## src/rtl/gpia_pkg.sv

```systemverilog
// Shared definitions for the GPIA input port: edge-mode encodings, octet
// width, and the per-octet edge-select helper.
package gpia_pkg;

  localparam int OCTET_W = 8;

  localparam logic [1:0] GPIA_EDGE_NONE = 2'b00;
  localparam logic [1:0] GPIA_EDGE_RISE = 2'b01;
  localparam logic [1:0] GPIA_EDGE_FALL = 2'b10;
  localparam logic [1:0] GPIA_EDGE_BOTH = 2'b11;

  // Select which detected transitions count as events for the given mode.
  function automatic logic [OCTET_W-1:0] edge_hit(
    input logic [1:0]         mode,
    input logic [OCTET_W-1:0] rise,
    input logic [OCTET_W-1:0] fall
  );
    case (mode)
      GPIA_EDGE_RISE: edge_hit = rise;
      GPIA_EDGE_FALL: edge_hit = fall;
      GPIA_EDGE_BOTH: edge_hit = rise | fall;
      default:        edge_hit = '0;
    endcase
  endfunction

endpackage

```

## src/rtl/gpia_input_byte.sv

```systemverilog
// One octet of the GPIA input port: pin synchronizer, previous-level
// register, edge detection and eight sticky event flags with
// write-1-to-clear under a single octet strobe.
module gpia_input_byte
  import gpia_pkg::*;
#(
  parameter int SYNC_STAGES = 2
) (
  input  logic               clk_i,
  input  logic               res_i,
  input  logic [OCTET_W-1:0] pins_i,
  input  logic [1:0]         mode_i,
  input  logic               arm_i,
  input  logic [OCTET_W-1:0] d_i,
  input  logic               stb_i,
  input  logic [OCTET_W-1:0] ie_i,
  output logic [OCTET_W-1:0] q_o,
  output logic [OCTET_W-1:0] evt_o,
  output logic               irq_term_o
);

  logic [SYNC_STAGES-1:0][OCTET_W-1:0] sync_q, sync_d;
  logic [OCTET_W-1:0] prev_q, prev_d;
  logic [OCTET_W-1:0] evt_q, evt_d;
  logic [OCTET_W-1:0] rise, fall, hit, clr;

  // Next state: shift the synchronizer, capture previous level, update flags.
  always_comb begin
    // NOTE: every signal gets a default first so no path leaves it unassigned (no latch).
    sync_d    = '0;
    sync_d[0] = pins_i;
    for (int k = 1; k < SYNC_STAGES; k++) begin
      sync_d[k] = sync_q[k-1];
    end
    prev_d = q_o;

    rise = q_o & ~prev_q;
    fall = ~q_o & prev_q;
    // Edges are ignored until the synchronizer and prev hold real pin data.
    hit  = arm_i ? edge_hit(mode_i, rise, fall) : '0;
    clr  = {OCTET_W{stb_i}} & d_i;
    // A new event outranks a simultaneous clear so nothing is lost.
    evt_d = hit | (evt_q & ~clr);
  end

  // State registers with synchronous reset.
  always_ff @(posedge clk_i) begin
    if (res_i) begin
      // NOTE: non-blocking assignments keep every flop sampling pre-edge values.
      sync_q <= '0;
      prev_q <= '0;
      evt_q  <= '0;
    end else begin
      sync_q <= sync_d;
      prev_q <= prev_d;
      evt_q  <= evt_d;
    end
  end

  assign q_o        = sync_q[SYNC_STAGES-1];
  assign evt_o      = evt_q;
  assign irq_term_o = |(evt_q & ie_i);

endmodule

```

## src/rtl/gpia_input_dword.sv

```systemverilog
// GPIA input port top level: WIDTH/8 octet slices, the shared arm counter
// that masks start-up edges, and the registered interrupt output.
// WIDTH must be a multiple of 8; SYNC_STAGES must be in 2..4.
module gpia_input_dword
  import gpia_pkg::*;
#(
  parameter int WIDTH       = 64,
  parameter int SYNC_STAGES = 2
) (
  input  logic                 clk_i,
  input  logic                 res_i,
  input  logic [WIDTH-1:0]     pins_i,
  input  logic [1:0]           mode_i,
  input  logic [WIDTH-1:0]     d_i,
  input  logic [WIDTH/8-1:0]   stb_i,
  input  logic [WIDTH-1:0]     ie_i,
  output logic [WIDTH-1:0]     q_o,
  output logic [WIDTH-1:0]     evt_o,
  output logic                 irq_o
);

  localparam int NOCT    = WIDTH / OCTET_W;
  localparam int ARM_MAX = SYNC_STAGES + 1;
  localparam int ARM_W   = $clog2(SYNC_STAGES + 2);

  logic [ARM_W-1:0] arm_cnt_q, arm_cnt_d;
  logic             arm;
  logic             irq_q, irq_d;
  logic [NOCT-1:0]  irq_terms;

  for (genvar g = 0; g < NOCT; g++) begin : g_octet
    gpia_input_byte #(
      .SYNC_STAGES(SYNC_STAGES)
    ) u_byte (
      .clk_i      (clk_i),
      .res_i      (res_i),
      .pins_i     (pins_i[g*OCTET_W +: OCTET_W]),
      .mode_i     (mode_i),
      .arm_i      (arm),
      .d_i        (d_i[g*OCTET_W +: OCTET_W]),
      .stb_i      (stb_i[g]),
      .ie_i       (ie_i[g*OCTET_W +: OCTET_W]),
      .q_o        (q_o[g*OCTET_W +: OCTET_W]),
      .evt_o      (evt_o[g*OCTET_W +: OCTET_W]),
      .irq_term_o (irq_terms[g])
    );
  end

  // Arm counter saturates once synchronizer and prev are filled; combine irq terms.
  always_comb begin
    arm       = (arm_cnt_q == ARM_W'(ARM_MAX));
    arm_cnt_d = arm ? arm_cnt_q : arm_cnt_q + 1'b1;
    irq_d     = |irq_terms;
  end

  // Arm counter and interrupt registers with synchronous reset.
  always_ff @(posedge clk_i) begin
    if (res_i) begin
      arm_cnt_q <= '0;
      irq_q     <= 1'b0;
    end else begin
      arm_cnt_q <= arm_cnt_d;
      irq_q     <= irq_d;
    end
  end

  assign irq_o = irq_q;

endmodule

```

## config.mk

```make
export PLATFORM = ihp-sg13g2
export DESIGN_NAME = gpia_input_dword
export DESIGN_NICKNAME = d
export VERILOG_FILES = /design/src/rtl/gpia_pkg.sv /design/src/rtl/gpia_input_byte.sv /design/src/rtl/gpia_input_dword.sv
export SDC_FILE = /design/constraint.sdc
export NUM_CORES = 1
export LEC_CHECK = 0
export BUFFER_PORTS_ARGS = -buffer_cell sg13g2_buf_2
export CORE_ASPECT_RATIO = 1.5
export CORE_MARGIN = 17
export CORE_UTILIZATION = 56
export CTS_CLUSTER_DIAMETER = 80
export DETAILED_ROUTE_END_ITERATION = 7
export GPL_TIMING_DRIVEN = 0
export HOLD_SLACK_MARGIN = 0.15
export PLACE_DENSITY_LB_ADDON = 0.15
export SYNTH_ARGS = -nofsm -noshare
export SYNTH_HDL_FRONTEND = slang
export SYNTH_HIERARCHICAL = 1
export SYNTH_SLANG_ARGS = --single-unit
```

## constraint.sdc

```tcl
create_clock -name clk_i -period 3.5 [get_ports clk_i]
set_input_delay 0.35 -clock clk_i [delete_from_list [all_inputs] [get_ports clk_i]]
set_output_delay 0.35 -clock clk_i [all_outputs]
set_load 0.01 [all_outputs]
```

* After elaboration in Yosys (flattened, before gate mapping)
Index checks and enable logic that the tools add are counted.
Word-level totals: output and inout bits 129, logic and storage cells 136, register bits 259
Cells by class: reduce and logical (&&, ||, !) cells 1, eq/ne operators 4, $add $sub $neg 1, mux-type cells 16, bitwise gates (word level) 80
Operator list (count):
- $and A8 B8 Y8 | 40
- $not A8 Y8 | 24
- $pmux W8 S3 | 8
- $or A8 B8 Y8 | 16
- $mux W8 | 8
- $reduce_or A64 Y1 | 1
- $eq A2 B2 Y1 const B | 3
- $add A2 B1 Y2 const B | 1
- $eq A2 B1 Y1 const B | 1

* Longest topological paths before layout
Gate-level depths: netlist of run 1.
word-level depth 6, mapped depth 6

* By module
The synthesis of run 1 kept the hierarchy.
Modules (own cells, without submodules):
- gpia_input_byte | times used 8, cells an instance 111, sequential area each 1567.6 µm², area an instance 2329.2 µm²
- gpia_input_dword | times used 1, cells an instance 12, sequential area each 147.0 µm², area an instance 243.1 µm²

* Least setup slack after synthesis of run 1
No wires, ideal clock.
path kind register to register, from reg arm_cnt_q[1], to reg g_octet[0].u_byte.evt_q[1], arrival 1084 ps, library setup time 124 ps, setup slack 2292 ps, cell stages (with the launch flop) 7, buffers on the path 1, cells stage by stage dfrbpq_1 inv_1 nor2_1 and2_2 buf_8 nand3b_1 a21oi_1
Between the ends: cells in the longest elaborated chain, start to end 3
RTL lines:
- start: declaration | line gpia_input_dword.sv:26 | logic [ARM_W-1:0] arm_cnt_q, arm_cnt_d;
- start signal: assignment | line gpia_input_dword.sv:62 | arm_cnt_q <= arm_cnt_d;
- $eq A2 B2 Y1 | line gpia_input_dword.sv:51 | arm = (arm_cnt_q == ARM_W'(ARM_MAX));
- via arm | line gpia_input_dword.sv:27 | logic arm;
- $mux W8 | line gpia_input_byte.sv:40 | hit = arm_i ? edge_hit(mode_i, rise, fall) : '0;
- $or A8 B8 Y8 | line gpia_input_byte.sv:43 | evt_d = hit | (evt_q & ~clr);
- end signal: assignment | line gpia_input_byte.sv:56 | evt_q <= evt_d;
- end: declaration | line gpia_input_byte.sv:24 | logic [OCTET_W-1:0] evt_q, evt_d;
The timed path passes the listed nets, and every way through them passes these cells. A chain may end at the register's enable or synchronous reset.

* Final worst setup path of run 1
from reg arm_cnt_q[1], to reg g_octet[6].u_byte.evt_q[4]
Between the ends: cells in the longest elaborated chain, start to end 3
RTL lines (line):
- $eq A2 B2 Y1 | gpia_input_dword.sv:51
- via arm | gpia_input_dword.sv:27
- $mux W8 | gpia_input_byte.sv:40
- $or A8 B8 Y8 | gpia_input_byte.sv:43
- end signal: assignment | gpia_input_byte.sv:56
- end: declaration | gpia_input_byte.sv:24
The timed path passes the listed nets, and every way through them passes these cells.

==> impl_results.md, run 1 <==
* Outcome: finished, final reports clean
* Clock root buffer: buf_8
* Post-Syn Area at 18900 sq um
* Upper clock frequency limit at 0.777 GHz
* Remaining global-route overflow at 0
* Final Setup Violations at 0
* Max-fanout violation count at 0
* Final Cell Area at 26000 sq um
* Max IR drop VDD at 3.19 mV
* Commonest non-fill, non-tap cell in the layout: buf_2
* # rows at 58
* Critical-path cell list: inv_1 -> nor2_1 -> buf_1 -> buf_1 -> and2_2 -> buf_8 -> nand3b_1 -> a21oi_1
* Cell repeated most along the worst path: buf_1
* Register area share after synthesis at 67.2%
* Fin nets at 1761
* Max cap viols at 0
* Max Root-Sink Buffers at 3
* Global-route wire length before repair at 61300 microns
* Leakage power at 621 nW
* Gate Count Post-Synth at 900
* TritonCTS clock tree: built
* Slew HR at 88.4%
* Area after DPL at 23900 sq um
* Clock transition at path regs at 0.02 ns
* Setup CP Type: reg2reg
* Worst slew pin tran at 0.290 ns
* Clock Skews at 0.00665 ns
* Yosys cell types at 16
* Chip Width at 184 microns
* Share of cells above drive strength 1 at 27.6%
* Non-filler cells, final at 1563
* Crit share post-route at 36.8%
* Hold/Removal Path Class: in2reg
* Post-synthesis sequential element count at 259
* Syn Area/Cell at 21.0 sq um
* Critical Path Start Type: flop
* Vias in the first global route at 8122
* N_diodes at 0
* Area Overhead vs Synth at 37.7%
* Fin crit period at 1.29 ns
* Via count at 7922
* Die extent in y at 259 microns
* RSZ-0062 raised after global routing: no
* Die area at 47600 sq um
* DR iter-0 viols at 396
* TritonCTS Sinks at 259
* First-pass DRT Iterations at 5
* Most frequent cells in the layout: buf_2 (364), dfrbpq_1 (259), tiehi (259)
* I/O Pins at 333
* Final ANT Viol Nets at 0
* H-tree Lvls at 3
* Initial Util at 57.7%
* Number of port buffers at 332
* Num CTS Buffers at 42
* Slowest cell delay on critical path at 0.25 ns
* Largest delay share family, worst path: buffers and inverters
* Buf/Inv on CP at 4
* Placer Congestion at 0.579
* GRT Util Overall at 11.4%
* Core area at 32700 sq um
* Worst-Skew Late Latency at 0.30 ns
* Initial antenna violation count at 0
* Critical Path End Type: flop
* Post-CTS Setup Inserts at 0
* DRC at 0
* Placed Cells at 1513
* Crit path DAT at 1.44 ns
* Filler cell count at 1269
* Tapcell Cnt at 0
* DP Wirelength at 32800 microns
* YS warnings at 11
* Setup tns final at 0 ns
* Largest net degree at the start of global routing at 9
* Vias per std cell at 5.07
* Drt total wl at 41600 microns
* Final hold violations at 0
* Max-slew violations at 0
* Resize count post-CTS at 0
* Hold buffers post-CTS at 0
* WL/cell at 26.6 microns
* PwrDens at 278 nW/um^2
* Worst EP required at 3.66 ns
* Worst-path maximum fanout at 8
* CP max-delay cell: buf_1
==> routing by layer <==
layer   GRT usage, %  share of wire [%]  wire length [microns]
Metal5             0                  0                      0
Metal4         0.396                2.3                    966
Metal3          16.7                 42                  17500
Metal2          30.1                 56                  23200
==> final timing paths <==
| check | endpoint | from | cells after the start | slack [ns] |
|---|---|---|---|---|
| max reg2reg | g_octet[6].u_byte/evt_o[4] | arm_cnt_q[1] | 8 | 2.21 |
| min reg2reg | g_octet[4].u_byte/q_o[7] | g_octet[4].u_byte/sync_d[15] | 1 | 0.25 |
| min | g_octet[0].u_byte/sync_d[10] | pins_i[2] | 2 | 0.20 |
| max | g_octet[6].u_byte/evt_o[4] | arm_cnt_q[1] | 8 | 2.21 |
==> cell usage after synthesis (all sizes together) <==
| master | instances | area [sq um] |
|---|---|---|
| nand3b | 56 | 711 |
| a21oi | 67 | 608 |
| tiehi | 9 | 65.3 |
| buf | 48 | 537 |
| nor2b | 256 | 2320 |
| nand2 | 64 | 464 |
| dfrbpq | 259 | 12700 |
| inv | 10 | 54.4 |
| nand4 | 16 | 174 |
| nor4 | 2 | 43.5 |
| and2 | 16 | 160 |
| a22oi | 96 | 1040 |
| nor2 | 1 | 7.26 |
==> report_power, final <==
part,internal (mW),switching [mW]
clock,1.88,0.877
combinational,0.165,0.158
sequential,4.11,0.0305
total,6.16,1.07
==> logic make-up after synthesis <==
kind of cell / after synthesis / share of synthesized area (%)
simple gates: 411 / 20.6
flops: 259 / 67.2
compound gates: 163 / 8.74
buf+inv: 58 / 3.13
other cells: 9 / 0.346
==> sequential cells by signal, indices dropped and copies added, names as in the netlist <==
| register | flops |
|---|---|
| g_octet.u_byte/sync_d | 64 |
| g_octet.u_byte/q_o | 64 |
| g_octet.u_byte/prev_q | 64 |
| g_octet.u_byte/evt_o | 64 |
| arm_cnt_q | 2 |
| irq_o | 1 |
==> cell type report <==
type                    instances  area [sq um]  area share (%)
plain buffers                  48           537            2.07
clock buffers                  50          2070            7.97
inverters                      10          54.4           0.209
multi-input cells             574          5540            21.3
flip-flops and latches        259         12700            48.8
tie cells                     259          1880            7.23
repair buffers                363          3240            12.4
==> stage by stage <==
| step | utilization [%] | hold WS [ns] | total power, mW | setup WS, ns |
|---|---|---|---|---|
| 2_1_floorplan | - | 0.246 | 4.32 | 2.29 |
| 3_3_place_gp | 72.4 | 0.247 | 4.47 | 1.70 |
| 3_5_place_dp | 73.1 | 0.247 | 4.49 | 2.00 |
| 4_1_cts | 79.5 | 0.179 | 7.24 | 2.17 |
| 5_1_grt | 79.5 | 0.164 | 7.38 | 2.06 |
| 6_report | 79.5 | 0.205 | 7.22 | 2.21 |
No activity file was read; power rests on OpenSTA's default activity.
==> inputs of run 2 (changes only) <==
--- a/config.mk
+++ b/config.mk
@@ -8,7 +8,7 @@
 export BUFFER_PORTS_ARGS = -buffer_cell sg13g2_buf_2
 export CORE_ASPECT_RATIO = 1.5
 export CORE_MARGIN = 17
-export CORE_UTILIZATION = 56
+export CORE_UTILIZATION = 47
 export CTS_CLUSTER_DIAMETER = 80
 export DETAILED_ROUTE_END_ITERATION = 7
 export GPL_TIMING_DRIVEN = 0
==> constraint.sdc (replaced) <==
create_clock -name clk_i -period 1.1 [get_ports clk_i]
set_input_delay 0.11 -clock clk_i [delete_from_list [all_inputs] [get_ports clk_i]]
set_output_delay 0.11 -clock clk_i [all_outputs]
set_load 0.01 [all_outputs]
==> run 2 against run 1 <==
Against the previous run:
- global-route usage shrank 0.54 points
- worst setup slack lost 2.2 ns
- maximum frequency grew 19%
- critical path depth shrank 4
- clock power grew to 3.2 times the previous value
- worst hold slack lost 0.029 ns
- clock-buffer cell count is the same
==> impl_results.md, run 2 (same netlist as run 1, synthesis figures left out) <==
* DR iter-0 viols at 489
* Final ANT Viol Nets at 0
* Worst-path maximum fanout at 3
* Area Overhead vs Synth at 54.7%
* # rows at 64
* Upper clock frequency limit at 0.928 GHz
* Slew HR at 86.6%
* Sequential share of power at 56.1%
* CP max-delay cell: nand4_1
* First-pass DRT Iterations at 5
* Max Root-Sink Buffers at 3
* Slowest cell delay on critical path at 0.31 ns
* Clock root buffer: buf_8
* Vias in the first global route at 9249
* Min-delay src: ie_i[25]
* Remaining global-route overflow at 0
* Tapcell Cnt at 0
* Fin nets at 1950
* Crit path DAT at 1.25 ns
* Commonest non-fill, non-tap cell in the layout: buf_2
* Number of port buffers at 332
* Crit share post-route at 97.9%
* Critical Path Start Type: flop
* Outcome: finished, final reports clean
* Max IR drop VDD at 8.97 mV
* Worst slew pin tran at 0.337 ns
* Critical-path cell list: a22oi_1 -> nand4_1 -> nor4_2 -> a21oi_1
* Worst flop-to-flop path startpoint: g_octet[5].u_byte/evt_o[6]
* H-tree Lvls at 3
* Die area at 55200 sq um
* Clock Skews at 0.00669 ns
* Vias per std cell at 5.09
* Setup tns final at 0 ns
* Drt total wl at 45800 microns
* Hold Crit Depth at 5
* I/O Pins at 333
* Hold/Removal Path Class: in2reg
* Max cap viols at 0
* Largest net degree at the start of global routing at 9
* Placer Congestion at 0.571
* Core area at 39500 sq um
* RSZ-0062 raised after global routing: yes
* Global-route wire length before repair at 68500 microns
* Setup CP Type: reg2reg
* Max-slew violations at 0
* Hold Path End: irq_o
* Worst EP required at 1.27 ns
* GRT Util Overall at 10.9%
* Tot Pwr at 23.5 mW
* Clock transition at path regs at 0.03 ns
* N_diodes at 0
* PwrDens at 804 nW/um^2
* TritonCTS Sinks at 259
* Worst r2r dst: irq_o
* R2R Setup Slk at 0.02 ns
* Share of cells above drive strength 1 at 25.6%
* TritonCTS clock tree: built
* Max-fanout violation count at 0
* Most frequent cells in the layout: buf_2 (360), tiehi (259), nor2b_1 (256)
* Num CTS Buffers at 42
* Via count at 8922
* Number of cells on the worst reg-to-reg path at 4
* DRC at 0
* Buf/Inv on CP at 0
* Die extent in y at 279 microns
* Initial Util at 47.8%
* Largest delay share family, worst path: simple AND/OR/NAND/NOR gates
* Fin crit period at 1.08 ns
* WL/cell at 26.2 microns
* Initial antenna violation count at 0
* Final Setup Violations at 0
* Switching Share at 14.9%
* Clock power frac at 37.6%
* Chip Width at 198 microns
* Leakage power at 911 nW
* Final hold violations at 0
* Combinational Power Share at 6.3%
* DP Wirelength at 32800 microns
* P_sw at 3.50 mW
* Power Internal at 20.0 mW
* Critical Path End Type: flop
* Worst-Skew Late Latency at 0.30 ns
==> run 2: cell types whose count changed in the layout (fill, tap and decap cells not counted), moves of 3 or more <==
cell / delta
buf_1: -3
buf_2: -4
buf_4: +3
buf_8: +5
dfrbpq_1: -8
dlygate4sd3_1: +188
dfrbpq_2: +8
==> run 2: worst max path at each step <==
| stage | slack (ns) | endpoint | depth (start not counted) | startpoint |
|---|---|---|---|---|
| after floorplan | 0.13 | g_octet[0].u_byte/evt_o[1] | 6 | arm_cnt_q[1] |
| after global placement | -0.25 | g_octet[5].u_byte/evt_o[2] | 6 | arm_cnt_q[1] |
| after detailed placement | -0.21 | g_octet[3].u_byte/evt_o[0] | 8 | arm_cnt_q[1] |
| after CTS | -0.02 | irq_o | 4 | g_octet[0].u_byte/evt_o[1] |
| after global routing | -0.09 | irq_o | 4 | g_octet[7].u_byte/evt_o[1] |
| final | 0.02 | irq_o | 4 | g_octet[5].u_byte/evt_o[6] |
==> run 2: layer usage <==
metal	up-vias	wire [microns]	global-route usage [%]
Metal1	4723	-	-
Metal2	3990	25500	28.8
Metal3	209	19100	16.0
Metal4	0	1300	0.112
Metal5	-	0	0
==> run 2: repair_timing <==
action,CTS,global route
hold buffers,188,0
endpoints found under the setup margin,57,20
hold endpoints to repair,129,0
setup buffers,3,0
pin swaps,6,5
resized for setup,9,16
==> run 2: through the flow <==
step | utilization [%] | instance area (sq um) | setup slack (ns) | std cells | hold WS [ns]
6_report | 74.0 | 29200 | 0.0229 | 1752 | 0.175
3_5_place_dp | 60.6 | 23900 | -0.208 | 1513 | 0.248
2_1_floorplan | - | 20700 | 0.125 | 1150 | 0.163
5_1_grt | 74.0 | 29200 | -0.0894 | 1752 | 0.162
4_1_cts | 73.8 | 29100 | -0.0229 | 1753 | 0.150
3_3_place_gp | 60.1 | 23700 | -0.250 | 1482 | 0.247
==> run 2: power by group through the flow <==
stage | Combinational, mW | Clock (mW) | Sequential (mW)
5_1_grt | 1.60 | 9.24 | 13.2
4_1_cts | 1.43 | 8.90 | 13.2
6_report | 1.48 | 8.82 | 13.2
2_1_floorplan | 0.488 | 0 | 13.3
3_3_place_gp | 0.965 | 0 | 13.3
3_5_place_dp | 1.01 | 0 | 13.3
==> run 2: final cells by class <==
cell class	count	area (sq um)
Sequential cell	259	12700
Multi-Input combinational cell	574	5550
Inverter	10	56.2
Fill cell	1578	10300
Clock buffer	50	2070
Timing Repair Buffer	553	6400
Tie cell	259	1880
Buffer	47	544
==> run 2: worst min-delay path, delay by kind of cell <==
kind            cells  cell delay [ns]
compound gates      2             0.13
simple gates        2             0.12
buf+inv             1             0.06
==> inputs of run 3 (changes only) <==
--- a/config.mk
+++ b/config.mk
@@ -9,11 +9,11 @@
 export CORE_ASPECT_RATIO = 1.5
 export CORE_MARGIN = 17
 export CORE_UTILIZATION = 47
-export CTS_CLUSTER_DIAMETER = 80
 export DETAILED_ROUTE_END_ITERATION = 7
 export GPL_TIMING_DRIVEN = 0
 export HOLD_SLACK_MARGIN = 0.15
 export PLACE_DENSITY_LB_ADDON = 0.15
+export RECOVER_POWER = 50
 export SYNTH_ARGS = -nofsm -noshare
 export SYNTH_HDL_FRONTEND = slang
 export SYNTH_HIERARCHICAL = 1
==> run 3 against run 2 <==
Against the previous run:
- core utilization fell by 0.70 points
- worst setup slack got worse by 0.015 ns
- worst hold slack barely moved
- maximum frequency fell by 1.4%
- largest cell class unchanged
- sequential cell count did not move
- die area did not move
- routed wire length fell by 0.21%
- sequential share of layout area rose by 0.41 points
- highest routed layer is now Metal5
==> impl_results.md, run 3 (same netlist as run 1, synthesis figures left out) <==
* Outcome: finished, final reports clean
* Share of cells above drive strength 1 at 16.9%
* CP startpoint: g_octet[5].u_byte/evt_o[6]
* DRC at 0
* Placer Congestion at 0.571
* Remaining global-route overflow at 0
* DR iter-0 viols at 465
* Global route hottest layer: Metal2
* Leakage power at 905 nW
* GRT Util Overall at 10.9%
* Max IR drop VDD at 7.63 mV
* Filler cell count at 1671
* Final Cell Area at 28900 sq um
* Slew HR at 86.0%
* Largest net degree at the start of global routing at 9
* Crit path DAT at 1.26 ns
* Fin nets at 1950
* N_diodes at 0
* Clock root buffer: buf_8
* Buf/Inv on CP at 0
* Clock transition at path regs at 0.03 ns
* DP Wirelength at 32800 microns
* Worst EP required at 1.27 ns
* Die area at 55200 sq um
* Number of port buffers at 332
* Hold/Removal Path Class: in2reg
* Max Root-Sink Buffers at 3
* RSZ-0062 raised after global routing: yes
* Num CTS Buffers at 42
* Crit share post-route at 99.3%
* PwrDens at 810 nW/um^2
* GR Util Metal4 at 0.112%
* Worst-path maximum fanout at 3
* Critical-path cell list: a22oi_1 -> nand4_1 -> nor4_2 -> a21oi_1
* TritonCTS clock tree: built
* Clock Skews at 0.00595 ns
* Commonest non-fill, non-tap cell in the layout: tiehi
* Worst flop-to-flop path startpoint: g_octet[5].u_byte/evt_o[6]
* Global-route wire length before repair at 68500 microns
* Final ANT Viol Nets at 0
* Upper clock frequency limit at 0.915 GHz
* Drt total wl at 45700 microns
* Chip Width at 198 microns
* I/O Pins at 333
* Core area at 39500 sq um
* H-tree Lvls at 3
* Worst-Skew Late Latency at 0.30 ns
* Number of cells on the worst reg-to-reg path at 4
* TritonCTS Sinks at 259
* Setup CP Type: reg2reg
* Number of cells on the critical path at 4
* Fin crit period at 1.09 ns
* Tapcell Cnt at 0
* # rows at 64
* Global-route Metal2 utilization at 28.8%
* Worst slew pin tran at 0.350 ns
* CP endpoint: irq_o
* Global routing usage on Metal3 at 16.0%
* Area Overhead vs Synth at 53.2%
* Fin util at 73.3%
* Die extent in y at 279 microns
* DP Worst Slack at -0.208 ns
* WL/cell at 26.1 microns
* First-pass DRT Iterations at 4
* PnR worst setup slack at 0.00752 ns
* Most frequent cells in the layout: tiehi (259), nor2b_1 (256), dfrbpq_1 (251)
* Critical Path End Type: flop
* Largest delay share family, worst path: simple AND/OR/NAND/NOR gates
* Final Setup Violations at 0
* Area after DPL at 23900 sq um
* Via count at 8914
* Max-fanout violation count at 0
* Initial antenna violation count at 0
* CP max-delay cell: nand4_1
* Worst r2r dst: irq_o
* Initial Util at 47.8%
* R2R Setup Slk at 0.008 ns
* Max cap viols at 0
* Slowest cell delay on critical path at 0.32 ns
* Final hold violations at 0
* Max-slew violations at 0
* Critical Path Start Type: flop
* Vias in the first global route at 9249
* Vias per std cell at 5.09
-- run 3: cell count changes in the layout (fill, tap and decap cells not counted) --
| cell | change |
|---|---|
| buf_1 | +151 |
| buf_2 | -151 |
| inv_1 | +1 |
| inv_2 | -1 |
-- run 3: what timing repair did --
item,CTS,global route
setup endpoints to repair,57,20
hold buffers,188,0
pin swaps,6,5
gates resized for setup,9,16
setup buffers,3,0
hold endpoints to repair,129,0
-- run 3: power by group --
| group | total, mW | switching [mW] | internal [mW] |
|---|---|---|---|
| Sequential | 13.2 | 0.0933 | 13.1 |
| Combinational | 1.44 | 0.577 | 0.867 |
| Clock | 8.81 | 2.82 | 5.99 |
| Total | 23.4 | 3.49 | 19.9 |
-- run 3: worst reg2reg max path: cells and delay by family, from the launching register on --
kind | cells | stage delay (ns)
and+or+nand+nor | 2 | 0.54
AOI/OAI and AO/OA | 2 | 0.21
DFF | 1 | 0.22
-- run 3: worst min path at each step --
stage,startpoint,to,slack (ns),cells after the start
global route,stb_i[0],g_octet[0].u_byte/evt_o[3],0.16,4
finish,stb_i[5],g_octet[5].u_byte/evt_o[6],0.18,4
floorplan,res_i,arm_cnt_q[0],0.16,1
detailed placement,g_octet[0].u_byte/sync_d[9],g_octet[0].u_byte/q_o[1],0.25,1
global placement,g_octet[6].u_byte/sync_d[11],g_octet[6].u_byte/q_o[3],0.25,1
CTS,stb_i[0],g_octet[0].u_byte/evt_o[6],0.15,4
-- run 3: layer usage --
layer | wire length (microns) | vias to the layer above | part of all wire, %
Metal1 | - | 4730 | -
Metal4 | 1360 | 5 | 3.0
Metal3 | 19000 | 212 | 42
Metal2 | 25300 | 3967 | 55
Metal5 | 34 | - | 0.074
-- run 3: through the flow --
step                hold slack, ns  TNS (ns)  power (mW)  cells
finish                       0.176         0        23.4   1752
global route                 0.162    -0.200        24.0   1752
CTS                          0.150   -0.0229        23.5   1753
detailed placement           0.248    -17.60        14.3   1513
global placement             0.247    -14.45        14.2   1482
floorplan                    0.163         0        13.8   1150
-- run 3: cell type report --
cell class / instances / area [sq um] / area share, %
repair buffers: 553 / 6170 / 21.3
inverters: 10 / 54.4 / 0.188
tie cells: 259 / 1880 / 6.50
plain buffers: 47 / 501 / 1.73
multi-input cells: 574 / 5550 / 19.2
clock buffers: 50 / 2070 / 7.16
flip-flops and latches: 259 / 12700 / 43.9
